This design was run with a modified .lib file in place of the original IHP SG13G2 PDK's. Gate delays, capacitances and power were changed (see the excerpt below), so these are not the results of the original IHP SG13G2. The PDK's .lef, .gds and wire RC files are unchanged.

===== src/rtl/axis_crc32_mpeg2_arb.sv =====
// Round-robin arbiter sharing one CRC32/MPEG-2 AXI-Stream engine between N_CH frame sources.
// Optional result timeout enabled by defining AXIS_CRC_ARB_TIMEOUT_EN (adds err_timeout, uses MAX_WAIT).
module axis_crc32_mpeg2_arb #(
  parameter int unsigned N_CH     = 4,
  parameter int unsigned DATA_W   = 32,
  parameter int unsigned MAX_WAIT = 1024
) (
  input  logic                     aclk,
  input  logic                     aresetn,
  input  logic [N_CH*DATA_W-1:0]   s_tdata,
  input  logic [N_CH-1:0]          s_tvalid,
  input  logic [N_CH-1:0]          s_tlast,
  output logic [N_CH-1:0]          s_tready,
  output logic [DATA_W-1:0]        eng_tdata,
  output logic                     eng_tvalid,
  output logic                     eng_tlast,
  input  logic                     eng_tready,
  input  logic [DATA_W-1:0]        eng_crc,
  input  logic                     eng_crc_valid,
  output logic                     eng_crc_ready,
  output logic [DATA_W-1:0]        res_tdata,
  output logic [$clog2(N_CH)-1:0]  res_tid,
  output logic                     res_tvalid,
  input  logic                     res_tready,
  output logic [N_CH-1:0]          grant,
  output logic                     busy
`ifdef AXIS_CRC_ARB_TIMEOUT_EN
  , output logic                   err_timeout
`endif
);

  localparam int unsigned IDX_W = $clog2(N_CH);

  typedef enum logic [1:0] {
    IDLE     = 2'd0,
    STREAM   = 2'd1,
    WAIT_RES = 2'd2,
    RESP     = 2'd3
  } state_t;

  state_t             state_q, state_d;
  logic [N_CH-1:0]    grant_d;
  logic [IDX_W-1:0]   gidx_q, gidx_d;
  logic [IDX_W-1:0]   rr_ptr_q, rr_ptr_d;
  logic [IDX_W-1:0]   arb_idx;
  logic               arb_found;
  logic [DATA_W-1:0]  res_tdata_d;
  logic [IDX_W-1:0]   res_tid_d;

`ifdef AXIS_CRC_ARB_TIMEOUT_EN
  localparam int unsigned CNT_W = $clog2(MAX_WAIT + 1);
  logic [CNT_W-1:0]   wait_cnt_q, wait_cnt_d;
  logic               tmo_d;
`endif

  // Channel index arithmetic modulo N_CH (N_CH need not be a power of two).
  function automatic logic [IDX_W-1:0] wrap_add(input logic [IDX_W-1:0] base,
                                                 input int unsigned     off);
    int unsigned sum;
    sum = 32'(base) + off;
    return IDX_W'(sum % N_CH);
  endfunction

  // First requester at or after rr_ptr, wrapping.
  always_comb begin
    arb_found = 1'b0;
    arb_idx   = '0;
    for (int unsigned i = 0; i < N_CH; i++) begin
      if (!arb_found && s_tvalid[wrap_add(rr_ptr_q, i)]) begin
        arb_found = 1'b1;
        arb_idx   = wrap_add(rr_ptr_q, i);
      end
    end
  end

  // Granted channel is wired straight through to the engine while streaming.
  always_comb begin
    eng_tdata  = '0;
    eng_tvalid = 1'b0;
    eng_tlast  = 1'b0;
    s_tready   = '0;
    if (state_q == STREAM) begin
      eng_tdata        = s_tdata[32'(gidx_q) * DATA_W +: DATA_W];
      eng_tvalid       = s_tvalid[gidx_q];
      eng_tlast        = s_tlast[gidx_q];
      s_tready[gidx_q] = eng_tready;
    end
  end

  always_comb begin
    state_d     = state_q;
    grant_d     = grant;
    gidx_d      = gidx_q;
    rr_ptr_d    = rr_ptr_q;
    res_tdata_d = res_tdata;
    res_tid_d   = res_tid;
`ifdef AXIS_CRC_ARB_TIMEOUT_EN
    wait_cnt_d  = wait_cnt_q;
    tmo_d       = 1'b0;
`endif
    unique case (state_q)
      IDLE: begin
        if (arb_found) begin
          state_d = STREAM;
          grant_d = N_CH'(1) << arb_idx;
          gidx_d  = arb_idx;
        end
      end
      STREAM: begin
        if (eng_tvalid && eng_tready && eng_tlast) begin
          state_d = WAIT_RES;
`ifdef AXIS_CRC_ARB_TIMEOUT_EN
          wait_cnt_d = '0;
`endif
        end
      end
      WAIT_RES: begin
        if (eng_crc_valid && eng_crc_ready) begin
          state_d     = RESP;
          res_tdata_d = eng_crc;
          res_tid_d   = gidx_q;
        end
`ifdef AXIS_CRC_ARB_TIMEOUT_EN
        else if (wait_cnt_q == CNT_W'(MAX_WAIT - 1)) begin
          state_d     = RESP;
          res_tdata_d = '1;
          res_tid_d   = gidx_q;
          tmo_d       = 1'b1;
        end else begin
          wait_cnt_d = wait_cnt_q + CNT_W'(1);
        end
`endif
      end
      RESP: begin
        if (res_tready) begin
          state_d  = IDLE;
          grant_d  = '0;
          rr_ptr_d = wrap_add(gidx_q, 1);
        end
      end
      default: state_d = IDLE;
    endcase
  end

  // Status outputs are registered from the next state so they line up with state_q.
  always_ff @(posedge aclk or negedge aresetn) begin
    if (!aresetn) begin
      state_q       <= IDLE;
      grant         <= '0;
      gidx_q        <= '0;
      rr_ptr_q      <= '0;
      res_tdata     <= '0;
      res_tid       <= '0;
      res_tvalid    <= 1'b0;
      eng_crc_ready <= 1'b0;
      busy          <= 1'b0;
`ifdef AXIS_CRC_ARB_TIMEOUT_EN
      wait_cnt_q    <= '0;
      err_timeout   <= 1'b0;
`endif
    end else begin
      state_q       <= state_d;
      grant         <= grant_d;
      gidx_q        <= gidx_d;
      rr_ptr_q      <= rr_ptr_d;
      res_tdata     <= res_tdata_d;
      res_tid       <= res_tid_d;
      res_tvalid    <= (state_d == RESP);
      eng_crc_ready <= (state_d == WAIT_RES);
      busy          <= (state_d != IDLE);
`ifdef AXIS_CRC_ARB_TIMEOUT_EN
      wait_cnt_q    <= wait_cnt_d;
      err_timeout   <= tmo_d;
`endif
    end
  end

endmodule


===== config.mk =====
export PLATFORM = ihp-sg13g2
export DESIGN_NAME = axis_crc32_mpeg2_arb
export DESIGN_NICKNAME = d
export VERILOG_FILES = /design/src/rtl/axis_crc32_mpeg2_arb.sv
export SDC_FILE = /design/constraint.sdc
export NUM_CORES = 1
export LEC_CHECK = 0
export ABC_AREA = 1
export BUFFER_PORTS_ARGS = -buffer_cell sg13g2_buf_1
export CAP_MARGIN = 20
export CORE_MARGIN = 20
export CORE_UTILIZATION = 47
export DETAILED_ROUTE_END_ITERATION = 16
export LIB_FILES = /design/modified/sg13g2_stdcell_typ_1p20V_25C.lib
export PLACE_DENSITY = 0.9
export SYNTH_ARGS = -nofsm -noshare
export SYNTH_HDL_FRONTEND = slang
export SYNTH_SLANG_ARGS = --single-unit

===== constraint.sdc =====
create_clock -name aclk -period 1.25 [get_ports aclk]
set_input_delay 0.25 -clock aclk [delete_from_list [all_inputs] [get_ports aclk]]
set_output_delay 0.25 -clock aclk [all_outputs]
set_load 0.02 [all_outputs]

===== ihp-sg13g2_excerpts/config.mk =====
# From ihp-sg13g2/config.mk (excerpt)
# The design's config.mk overrides what is set with ?=.
export DONT_USE_CELLS += \
sg13g2_lgcp_1 \
sg13g2_sighold \
sg13g2_slgcp_1 \
sg13g2_dfrbp_2
export IO_PLACER_V ?= Metal2
export IO_PLACER_H ?= Metal3
export CORE_MARGIN ?= 17.5
export PLACE_DENSITY ?= 0.65
export MIN_ROUTING_LAYER    ?= Metal2
export MAX_ROUTING_LAYER    ?= Metal5

===== ihp-sg13g2_excerpts/tech.lef =====
# From ihp-sg13g2/lef/sg13g2_tech.lef (excerpt)
LAYER Metal1
  TYPE ROUTING ;
  DIRECTION HORIZONTAL ;
  PITCH 0.42 ;
  WIDTH 0.16 ;
END Metal1
LAYER Metal2
  TYPE ROUTING ;
  DIRECTION VERTICAL ;
  PITCH 0.48 ;
  WIDTH 0.20 ;
END Metal2
LAYER Metal3
  TYPE ROUTING ;
  DIRECTION HORIZONTAL ;
  PITCH 0.42 ;
  WIDTH 0.20 ;
END Metal3
LAYER Metal4
  TYPE ROUTING ;
  DIRECTION VERTICAL ;
  PITCH 0.48 ;
  WIDTH 0.20 ;
END Metal4
LAYER Metal5
  TYPE ROUTING ;
  DIRECTION HORIZONTAL ;
  PITCH 0.42 ;
  WIDTH 0.20 ;
END Metal5
# From ihp-sg13g2/lef/sg13g2_stdcell.lef (excerpt)
SITE CoreSite
  CLASS CORE ;
  SIZE 0.48 BY 3.78 ;
END CoreSite

===== ihp-sg13g2_excerpts/setRC.tcl =====
# From ihp-sg13g2/setRC.tcl (excerpt)
# Resistance in kohm and capacitance in pF, per um of wire. Final timing uses extracted values instead.
set_layer_rc -layer Metal2 -resistance 2.53519E-03 -capacitance 1.69121E-04
set_layer_rc -layer Metal3 -resistance 1.54329E-03 -capacitance 1.82832E-04
set_layer_rc -layer Metal4 -resistance 6.31424E-04 -capacitance 1.66454E-04
set_layer_rc -layer Metal5 -resistance 6.84051E-04 -capacitance 8.57431E-05
set_wire_rc -signal -resistance 2.07259E-03 -capacitance 1.73072E-04
set_wire_rc -clock -resistance 2.48603E-03 -capacitance 1.44812E-04

===== ihp-sg13g2_excerpts/modified/cells.lib =====
/* modified .lib: these are not the original PDK's values */
/* Excerpt of the modified library that the flow read. It holds, for a selection of cell families,
   the type with the most instances after synthesis. Some cells of the worst setup path after
   synthesis are included. Delay tables are given for some arcs of that path, cut to the rows and
   columns near its slews and loads. Of an arc's conditions, only those that set its delay on the
   path are kept. The other tables are samples, cut to their first index points. Everything else is
   left out. */
/* /design/modified/sg13g2_stdcell_typ_1p20V_25C.lib (modified) */
library (sg13g2_stdcell_typ_1p20V_25C) {
  delay_model : table_lookup;
  capacitive_load_unit (1,pf);
  leakage_power_unit : "1pW";
  time_unit : "1ns";
  voltage_unit : "1V";
  nom_voltage : 1.2;
  power_lut_template (POWER_7x7ds1) {
    variable_1 : input_transition_time;
    variable_2 : total_output_net_capacitance;
  }
  lu_table_template (TIMING_DELAY_7x7ds1) {
    variable_1 : input_net_transition;
    variable_2 : total_output_net_capacitance;
  }
  power_lut_template (passive_POWER_7x1ds1) {
    variable_1 : input_transition_time;
  }
  cell (sg13g2_a221oi_1) {
    area : 14.5152;
    cell_leakage_power : 102.606;
    pin (Y) {
      direction : "output";
      function : "!((A1*A2)+(B1*B2)+C1)";
      max_capacitance : 0.3;
      timing () {
        related_pin : "A2";
        timing_sense : negative_unate;
        timing_type : combinational;
        when : "(A1 * !B1 * !B2 * !C1)";
        cell_fall (TIMING_DELAY_7x7ds1) {
          index_1 ("0.0966, 0.174");
          index_2 ("0.001, 0.0234");
          values ( \
            "0.0760183, 0.165688", \
            "0.0963836, 0.194425" \
          );
        }
      }
    }
    pin (A1) {
      direction : "input";
      capacitance : 0.00293688;
      rise_capacitance : 0.00291184;
      fall_capacitance : 0.00296193;
    }
    pin (A2) {
      direction : "input";
      capacitance : 0.00297245;
      rise_capacitance : 0.00302025;
      fall_capacitance : 0.00292465;
    }
    pin (B1) {
      direction : "input";
      capacitance : 0.00289528;
      rise_capacitance : 0.00288705;
      fall_capacitance : 0.00290352;
    }
    pin (B2) {
      direction : "input";
      capacitance : 0.00299038;
      rise_capacitance : 0.0030544;
      fall_capacitance : 0.00292638;
    }
    pin (C1) {
      direction : "input";
      capacitance : 0.00282734;
      rise_capacitance : 0.00290404;
      fall_capacitance : 0.00275065;
    }
  }
  cell (sg13g2_buf_1) {
    area : 7.2576;
    cell_leakage_power : 65.087;
    pin (X) {
      direction : "output";
      function : "A";
      max_capacitance : 0.3;
      timing () {
        related_pin : "A";
        timing_sense : positive_unate;
        timing_type : combinational;
        cell_rise (TIMING_DELAY_7x7ds1) {
          index_1 ("0.0186, 0.0966");
          index_2 ("0.0234, 0.039");
          values ( \
            "0.110702, 0.152535", \
            "0.143259, 0.18516" \
          );
        }
      }
    }
    pin (A) {
      direction : "input";
      capacitance : 0.00312348;
      rise_capacitance : 0.00316397;
      fall_capacitance : 0.00308299;
    }
  }
  cell (sg13g2_dfrbpq_1) {
    area : 48.9888;
    cell_leakage_power : 362.466;
    pin (Q) {
      direction : "output";
      function : "IQ";
      max_capacitance : 0.3;
      timing () {
        related_pin : "CLK";
        timing_sense : non_unate;
        timing_type : rising_edge;
        cell_rise (TIMING_DELAY_7x7ds1) {
          index_1 ("0.0186, 0.0966");
          index_2 ("0.001, 0.0234, 0.039");
          values ( \
            "0.0969134, 0.137365, 0.164221", \
            "0.120207, 0.161015, 0.187943" \
          );
        }
      }
    }
    pin (CLK) {
      direction : "input";
      capacitance : 0.00282507;
      rise_capacitance : 0.00302874;
      fall_capacitance : 0.00258746;
      internal_power () {
        rise_power (passive_POWER_7x1ds1) {
          index_1 ("0.0186, 0.0966, 0.174");
          values ( \
            "0.00950025, 0.00916803, 0.00919073" \
          );
        }
      }
    }
    pin (D) {
      direction : "input";
      capacitance : 0.00144801;
      rise_capacitance : 0.00143772;
      fall_capacitance : 0.00145831;
    }
    pin (RESET_B) {
      direction : "input";
      capacitance : 0.00518839;
      rise_capacitance : 0.00519852;
      fall_capacitance : 0.00517995;
    }
    ff (IQ,IQN) {
      clear : "RESET_B'";
      clocked_on : "CLK";
      next_state : "D";
    }
  }
  cell (sg13g2_inv_1) {
    area : 5.4432;
    cell_leakage_power : 24.5712;
    pin (Y) {
      direction : "output";
      function : "!(A)";
      max_capacitance : 0.3;
      timing () {
        related_pin : "A";
        timing_sense : negative_unate;
        timing_type : combinational;
        cell_fall (TIMING_DELAY_7x7ds1) {
          index_1 ("0.0186, 0.0966");
          index_2 ("0.001, 0.0234");
          values ( \
            "0.0107373, 0.03896", \
            "0.0214295, 0.063639" \
          );
        }
      }
    }
    pin (A) {
      direction : "input";
      capacitance : 0.00344094;
      rise_capacitance : 0.00350304;
      fall_capacitance : 0.00337885;
    }
  }
  cell (sg13g2_mux2_1) {
    area : 18.144;
    cell_leakage_power : 160.12;
    pin (X) {
      direction : "output";
      function : "(!S*A0)+(S*A1)";
      max_capacitance : 0.3;
      timing () {
        related_pin : "A0";
        timing_sense : positive_unate;
        timing_type : combinational;
        cell_rise (TIMING_DELAY_7x7ds1) {
          index_1 ("0.0186, 0.0966, 0.174");
          index_2 ("0.001, 0.0234, 0.039");
          values ( \
            "0.0653205, 0.123709, 0.160411", \
            "0.0946831, 0.153347, 0.190128", \
            "0.114664, 0.174066, 0.210966" \
          );
        }
      }
      internal_power () {
        related_pin : "S";
        rise_power (POWER_7x7ds1) {
          index_1 ("0.0186, 0.0966");
          index_2 ("0.001, 0.0234");
          values ( \
            "0.0087137, 0.00907908", \
            "0.00862601, 0.00897286" \
          );
        }
      }
    }
    pin (A0) {
      direction : "input";
      capacitance : 0.00386496;
      rise_capacitance : 0.00392398;
      fall_capacitance : 0.00380593;
    }
    pin (A1) {
      direction : "input";
      capacitance : 0.00400961;
      rise_capacitance : 0.00406839;
      fall_capacitance : 0.00395082;
    }
    pin (S) {
      direction : "input";
      capacitance : 0.00701993;
      rise_capacitance : 0.00708426;
      fall_capacitance : 0.0069556;
    }
  }
  cell (sg13g2_nand2_1) {
    area : 7.2576;
    cell_leakage_power : 48.7474;
    pin (Y) {
      direction : "output";
      function : "!(A*B)";
      max_capacitance : 0.3;
      timing () {
        related_pin : "A";
        timing_sense : negative_unate;
        timing_type : combinational;
        cell_rise (TIMING_DELAY_7x7ds1) {
          index_1 ("0.0186, 0.0966");
          index_2 ("0.001, 0.0234");
          values ( \
            "0.01772, 0.067751", \
            "0.0340904, 0.10102" \
          );
        }
      }
      internal_power () {
        related_pin : "B";
        rise_power (POWER_7x7ds1) {
          index_1 ("0.0186, 0.0966, 0.174");
          index_2 ("0.001, 0.0234, 0.039");
          values ( \
            "0.00126598, 0.00136173, 0.00134571", \
            "0.00116697, 0.00127338, 0.00127676", \
            "0.00124248, 0.00123336, 0.00125745" \
          );
        }
      }
    }
    pin (A) {
      direction : "input";
      capacitance : 0.00256848;
      rise_capacitance : 0.0026056;
      fall_capacitance : 0.00253136;
    }
    pin (B) {
      direction : "input";
      capacitance : 0.00265053;
      rise_capacitance : 0.00275547;
      fall_capacitance : 0.00254558;
    }
  }
  cell (sg13g2_nor2_1) {
    area : 7.2576;
    cell_leakage_power : 33.1694;
    pin (Y) {
      direction : "output";
      function : "!(A+B)";
      max_capacitance : 0.3;
    }
    pin (A) {
      direction : "input";
      capacitance : 0.00310149;
      rise_capacitance : 0.00307242;
      fall_capacitance : 0.00313056;
    }
    pin (B) {
      direction : "input";
      capacitance : 0.00297744;
      rise_capacitance : 0.00305263;
      fall_capacitance : 0.00290225;
    }
  }
  cell (sg13g2_nor2_2) {
    area : 10.8864;
    pin (Y) {
      direction : "output";
      function : "!(A+B)";
      max_capacitance : 0.3;
      timing () {
        related_pin : "B";
        timing_sense : negative_unate;
        timing_type : combinational;
        cell_rise (TIMING_DELAY_7x7ds1) {
          index_1 ("0.0186, 0.0966");
          index_2 ("0.001, 0.0234, 0.039");
          values ( \
            "0.0254699, 0.0814401, 0.118879", \
            "0.0422996, 0.109258, 0.147538" \
          );
        }
      }
    }
    pin (A) {
      direction : "input";
      capacitance : 0.00591939;
      rise_capacitance : 0.00587275;
      fall_capacitance : 0.00596602;
    }
    pin (B) {
      direction : "input";
      capacitance : 0.00571641;
      rise_capacitance : 0.00586614;
      fall_capacitance : 0.00556666;
    }
  }
  cell (sg13g2_o21ai_1) {
    area : 9.072;
    cell_leakage_power : 84.8488;
    pin (Y) {
      direction : "output";
      function : "!((A1+A2)*B1)";
      max_capacitance : 0.3;
      timing () {
        related_pin : "A1";
        timing_sense : negative_unate;
        timing_type : combinational;
        cell_rise (TIMING_DELAY_7x7ds1) {
          index_1 ("0.0186, 0.0966");
          index_2 ("0.001, 0.0234");
          values ( \
            "0.0534732, 0.178902", \
            "0.0762786, 0.204826" \
          );
        }
      }
    }
    pin (A1) {
      direction : "input";
      capacitance : 0.00340527;
      rise_capacitance : 0.00349882;
      fall_capacitance : 0.00331171;
    }
    pin (A2) {
      direction : "input";
      capacitance : 0.00337401;
      rise_capacitance : 0.00356282;
      fall_capacitance : 0.0031852;
    }
    pin (B1) {
      direction : "input";
      capacitance : 0.00324173;
      rise_capacitance : 0.00333262;
      fall_capacitance : 0.00315084;
    }
  }
  cell (sg13g2_or2_1) {
    area : 9.072;
    cell_leakage_power : 80.4265;
    pin (X) {
      direction : "output";
      function : "(A+B)";
      max_capacitance : 0.3;
      timing () {
        related_pin : "A";
        timing_sense : positive_unate;
        timing_type : combinational;
        cell_rise (TIMING_DELAY_7x7ds1) {
          index_1 ("0.0186, 0.0966");
          index_2 ("0.001, 0.0234");
          values ( \
            "0.0310017, 0.0672876", \
            "0.0514417, 0.0880154" \
          );
        }
      }
    }
    pin (A) {
      direction : "input";
      capacitance : 0.00316;
      rise_capacitance : 0.0031479;
      fall_capacitance : 0.00317208;
    }
    pin (B) {
      direction : "input";
      capacitance : 0.00294031;
      rise_capacitance : 0.00300667;
      fall_capacitance : 0.00287395;
    }
  }
  cell (sg13g2_xnor2_1) {
    area : 14.5152;
    cell_leakage_power : 159.709;
    pin (Y) {
      direction : "output";
      function : "!(A^B)";
      max_capacitance : 0.3;
      timing () {
        related_pin : "A";
        timing_sense : non_unate;
        timing_type : combinational;
        cell_rise (TIMING_DELAY_7x7ds1) {
          index_1 ("0.0186, 0.0966");
          index_2 ("0.001, 0.0234, 0.039");
          values ( \
            "0.0310058, 0.106257, 0.157518", \
            "0.0467045, 0.124592, 0.176061" \
          );
        }
      }
    }
    pin (A) {
      direction : "input";
      capacitance : 0.0075332;
      rise_capacitance : 0.00757767;
      fall_capacitance : 0.00748872;
    }
    pin (B) {
      direction : "input";
      capacitance : 0.00681834;
      rise_capacitance : 0.00684688;
      fall_capacitance : 0.00678979;
    }
  }
}

(results with the modified .lib)
### The excerpt's cells in the synthesized netlist

Instances and area
* nand2_1: number 86, total area 624.2 um2
* inv_1: number 55, total area 299.4 um2
* dfrbpq_1: number 47, total area 2302.5 um2
* nor2_1: number 42, total area 304.8 um2
* o21ai_1: number 38, total area 344.7 um2
* mux2_1: number 32, total area 580.6 um2
* a221oi_1: number 32, total area 464.5 um2
* buf_1: number 12, total area 87.1 um2
* nor2_2: number 5, total area 54.4 um2
* xnor2_1: number 1, total area 14.5 um2
* or2_1: number 1, total area 9.1 um2
* types not in the excerpt (10): number 36, total area 381.0 um2
* all cells: number 387, total area 5466.8 um2

### Slew, load and delay along the worst setup path after synthesis

OpenSTA, ideal clock, no wires.

* kind: register to output
* launch clock arrival: 0.0000 ns

Arc by arc
* dfrbpq_1: arc CLK to Q, edges rise to rise, slew at the input 0.0000 ns, fanout 4, load 0.0205 pF, cell delay 0.1266 ns
* inv_1: arc A to Y, edges rise to fall, slew at the input 0.0571 ns, fanout 3, load 0.0119 pF, cell delay 0.0331 ns
* nor2_2: arc B to Y, edges fall to rise, slew at the input 0.0264 ns, fanout 8, load 0.0238 pF, cell delay 0.0851 ns
* buf_1: arc A to X, edges rise to rise, slew at the input 0.0948 ns, fanout 10, load 0.0302 pF, cell delay 0.1608 ns
* a221oi_1: arc A2 to Y, edges rise to fall, slew at the input 0.1261 ns, fanout 1, load 0.0029 pF, cell delay 0.0917 ns
* nor2_1: arc B to Y, edges fall to rise, slew at the input 0.0654 ns, fanout 1, load 0.0200 pF, cell delay 0.1376 ns

* data arrival time: 0.6348 ns
* data required time: 1.0000 ns
* setup slack: 0.3652 ns

(results with the modified .lib)
==> summary.md <==
| Metric | Value |
|---|---|
| CP required | 1.00 ns |
| Synthesized instance count | just under 400 |
| Max_slew headroom | 0.893 |
| Routability cong. | 0.650 |
| Final hold vios | 0 |
| Cell Chain, Critical Path | inv_2 > nor2_2 > buf_4 > buf_8 > nand2_1 > o21ai_1 > a221oi_1 > nor2_1 > buf_2 |
| Core Region | ~11000 sq um |
| Sw frac | 0.441 |
| Setup violators final | 1 |
| Delay of the slowest cell on the worst path | between 0.1 and 0.15 ns |
| Crit Path Category | reg2out |
| Failing checks | negative setup slack |
| Grt ovf | 0 |
| Kind of cell adding the most delay to the critical path | buffers and inverters |
| Top post-synthesis cells by area | dfrbpq_1 (42%), nand2_1 (11%), mux2_1 (11%), a221oi_1 (8.5%), o21ai_1 (6.3%) |
| Synthesized area per cell | 14.1 sq um |
| Crit path buf inv count | 4 |
| CTS Buffer Depth | 2 |
| Fin crit share | 1.00 |
| Sink Count | 47 |
| Final worst-path setup slack | -0.00120 ns |
| I/O pin count | 252 |
| Slew @ Worst Pin | between 0.2 and 0.3 ns |
| Vias in the first global route | 3734 |
| Routed length per instance | 28.5 microns |
| Final instance area | 7890 sq um |
| RSZ-0062 raised after global routing | yes |
| Post-CTS Hold Buffers | 0 |
| Post-Syn Area | roughly 5500 sq um |
| Internal Power | 4310 uW |
| DRT Pass-1 Iters | 4 |
| Routed Antenna Nets | 0 |
| TritonCTS clock tree | done |
| Layout area overhead | 44.4% |
| # DRC | 0 |
| Die width | 148 microns |
| # Taps | 0 |
| Max-slew violations | 0 |
| Die area | 21900 sq um |
| Initial antenna violation count | 0 |
| Antenna diode count | 0 |
| Initial Utilization | 0.498 |
| First-pass GRT wire length | 28.1 mm |
| HPWL Detailed | ~17 mm |
| H-tree levels | 3 |
| Crit-path max FO | 7 |
| Vias after detailed routing | 3923 |
| Height of the die | 148 microns |
| Port buffer count | 251 |
| Total track usage | 0.118 |
| Worst EP arrival | 1.00 ns |
| Synth warnings | 1 |
| Critical Path Slowest Stage Cell | dfrbpq_2 |
| Final nets | 855 |
| Tmin final | 1.25 ns |
| Synth Register Bits | 47 |
| CP Launch Type | flop |
| Most common cell after layout, fill and taps aside | buf_1 |
| Post-synth cell types | 21 |
| Layout cell share with drive strength beyond 1 | 0.119 |
| Max Fclk | around 800 MHz |
| Psw | 3400 uW |
| VDD IR max | between 10000 and 15000 uV |
| Post-synth top area share | 0.421 |
| Largest net degree at the start of global routing | 9 |
| PwrDens | between 900 and 1000 nW/um^2 |
| HP Class | in2reg |
| Clock root buffer | buf_4 |
| Comb power frac | 0.572 |
| Hold Slack | 0.177 ns |
| DR iter-0 viols | 263 |
| Row cnt | 27 |
| Setup Skew | ~0.0089 ns |
| Outcome | finished, violations left |
| P_leak | 0.126 uW |
| Reg clk slew, reported paths | about 0.05 ns |
| Placed inst area | 7500 sq um |
| Num CTS Buffers | 9 |
| Dominant cell type by area after synthesis | dfrbpq_1 |
| Worst setup EP type | output port |
| Dpl ws | 0.0990 ns |
| Routed WL | 19.4 mm |
| Via-per-instance ratio | just under 6 |
| Clock share of power | 0.072 |
| Max_cap viols | 0 |
| Worst-skew pair later-pin latency | 0.23 ns |
| Post-synthesis sequential area ratio | 0.421 |
| Most frequent cells in the layout | buf_1 (256), nand2_1 (81), inv_1 (54) |
| Syn Nets | 560 |
| Sequential share of power | 0.356 |
| Max-fanout violation count | 0 |
area by class of cell:
cell class	count	area, sq um
Fill cell	529	3080
Multi-Input combinational cell	265	2710
Timing Repair Buffer	303	2430
Sequential cell	47	2310
Inverter	56	312
Clock buffer	10	138
cell usage after synthesis:
cell	instances
mux2_1	32
nand2_1	86
nand2b_1	1
a21oi_1	2
or2_1	1
buf_2	3
nand3_1	6
xor2_1	1
buf_1	12
dfrbpq_1	47
xnor2_1	1
inv_4	1
a221oi_1	32
nor2_2	5
nor2_1	42
inv_1	55
buf_4	4
nand2_2	8
nand4_1	6
o21ai_1	38
nor2b_1	4
repair_timing:
item | in CTS | in global routing
cloned | 0 | 0
pin swaps | 6 | 5
setup buffers | 10 | 1
endpoints found under the setup margin | 31 | 34
gates resized for setup | 33 | 19
power by group through the flow:
stage               clock, uW  combinational, uW  sequential (uW)
floorplan                   0               2190             3000
global route              616               4770             2790
CTS                       571               4270             2740
finish                    559               4410             2740
detailed placement          0               4030             2760
global placement            0               3890             2720
stage by stage:
step	instances	TNS (ns)	power, uW	util
floorplan	387	0	5190	-
global placement	660	0	6610	0.683
detailed placement	660	0	6790	0.683
CTS	680	-0.106	7580	0.712
global route	681	-1.51	8180	0.719
finish	681	-0.00120	7710	0.719
worst paths after layout:
check	depth (start not counted)	to	slack (ns)	start
max	9	eng_tdata[6]	-0.001	gidx_q[0]
min	2	res_tdata[6]	0.18	eng_crc[6]
max reg2reg	11	grant[3]	0.31	rr_ptr_q[0]
min reg2reg	2	grant[0]	0.19	grant[0]
max in group asynchronous	3	gidx_q[0]	0.64	aresetn
min in group asynchronous	1	res_tdata[19]	0.29	aresetn
state kept, by name, indices dropped and copies added (netlist names):
register and cells:
busy 1, eng_crc_ready 1, gidx_q 2, grant 4, res_tdata 32, res_tid 2
res_tvalid 1, rr_ptr_q 2, state_q 2
worst reg2reg max path, stage delays in order, from the launching register on:
cell,delay (ns)
dfrbpq_1,0.17
buf_1,0.15
nand2_1,0.06
nand2_2,0.04
nor2_2,0.03
nand2_2,0.02
nand3_1,0.18
nand2_2,0.06
nand3_1,0.07
inv_1,0.03
nand2_1,0.03
nand2_1,0.03
kinds of logic (layout without fill, tap and decap cells):
| kind of cell | after synthesis | count (layout) | synth area share |
|---|---|---|---|
| buf+inv | 75 | 369 | 0.0883 |
| mux | 32 | 32 | 0.106 |
| flops | 47 | 47 | 0.421 |
| compound gates | 72 | 72 | 0.151 |
| simple gates | 159 | 159 | 0.228 |
| xor+xnor | 2 | 2 | 0.00531 |
per-layer routing:
metal | routed length [microns] | vias up | global-route usage
Metal1 | - | 1922 | -
Metal2 | 11200 | 1772 | 0.348
Metal3 | 6970 | 229 | 0.148
Metal4 | 1260 | 0 | 0.00192
Metal5 | 0 | - | 0
(Power assumes the default switching activity.)
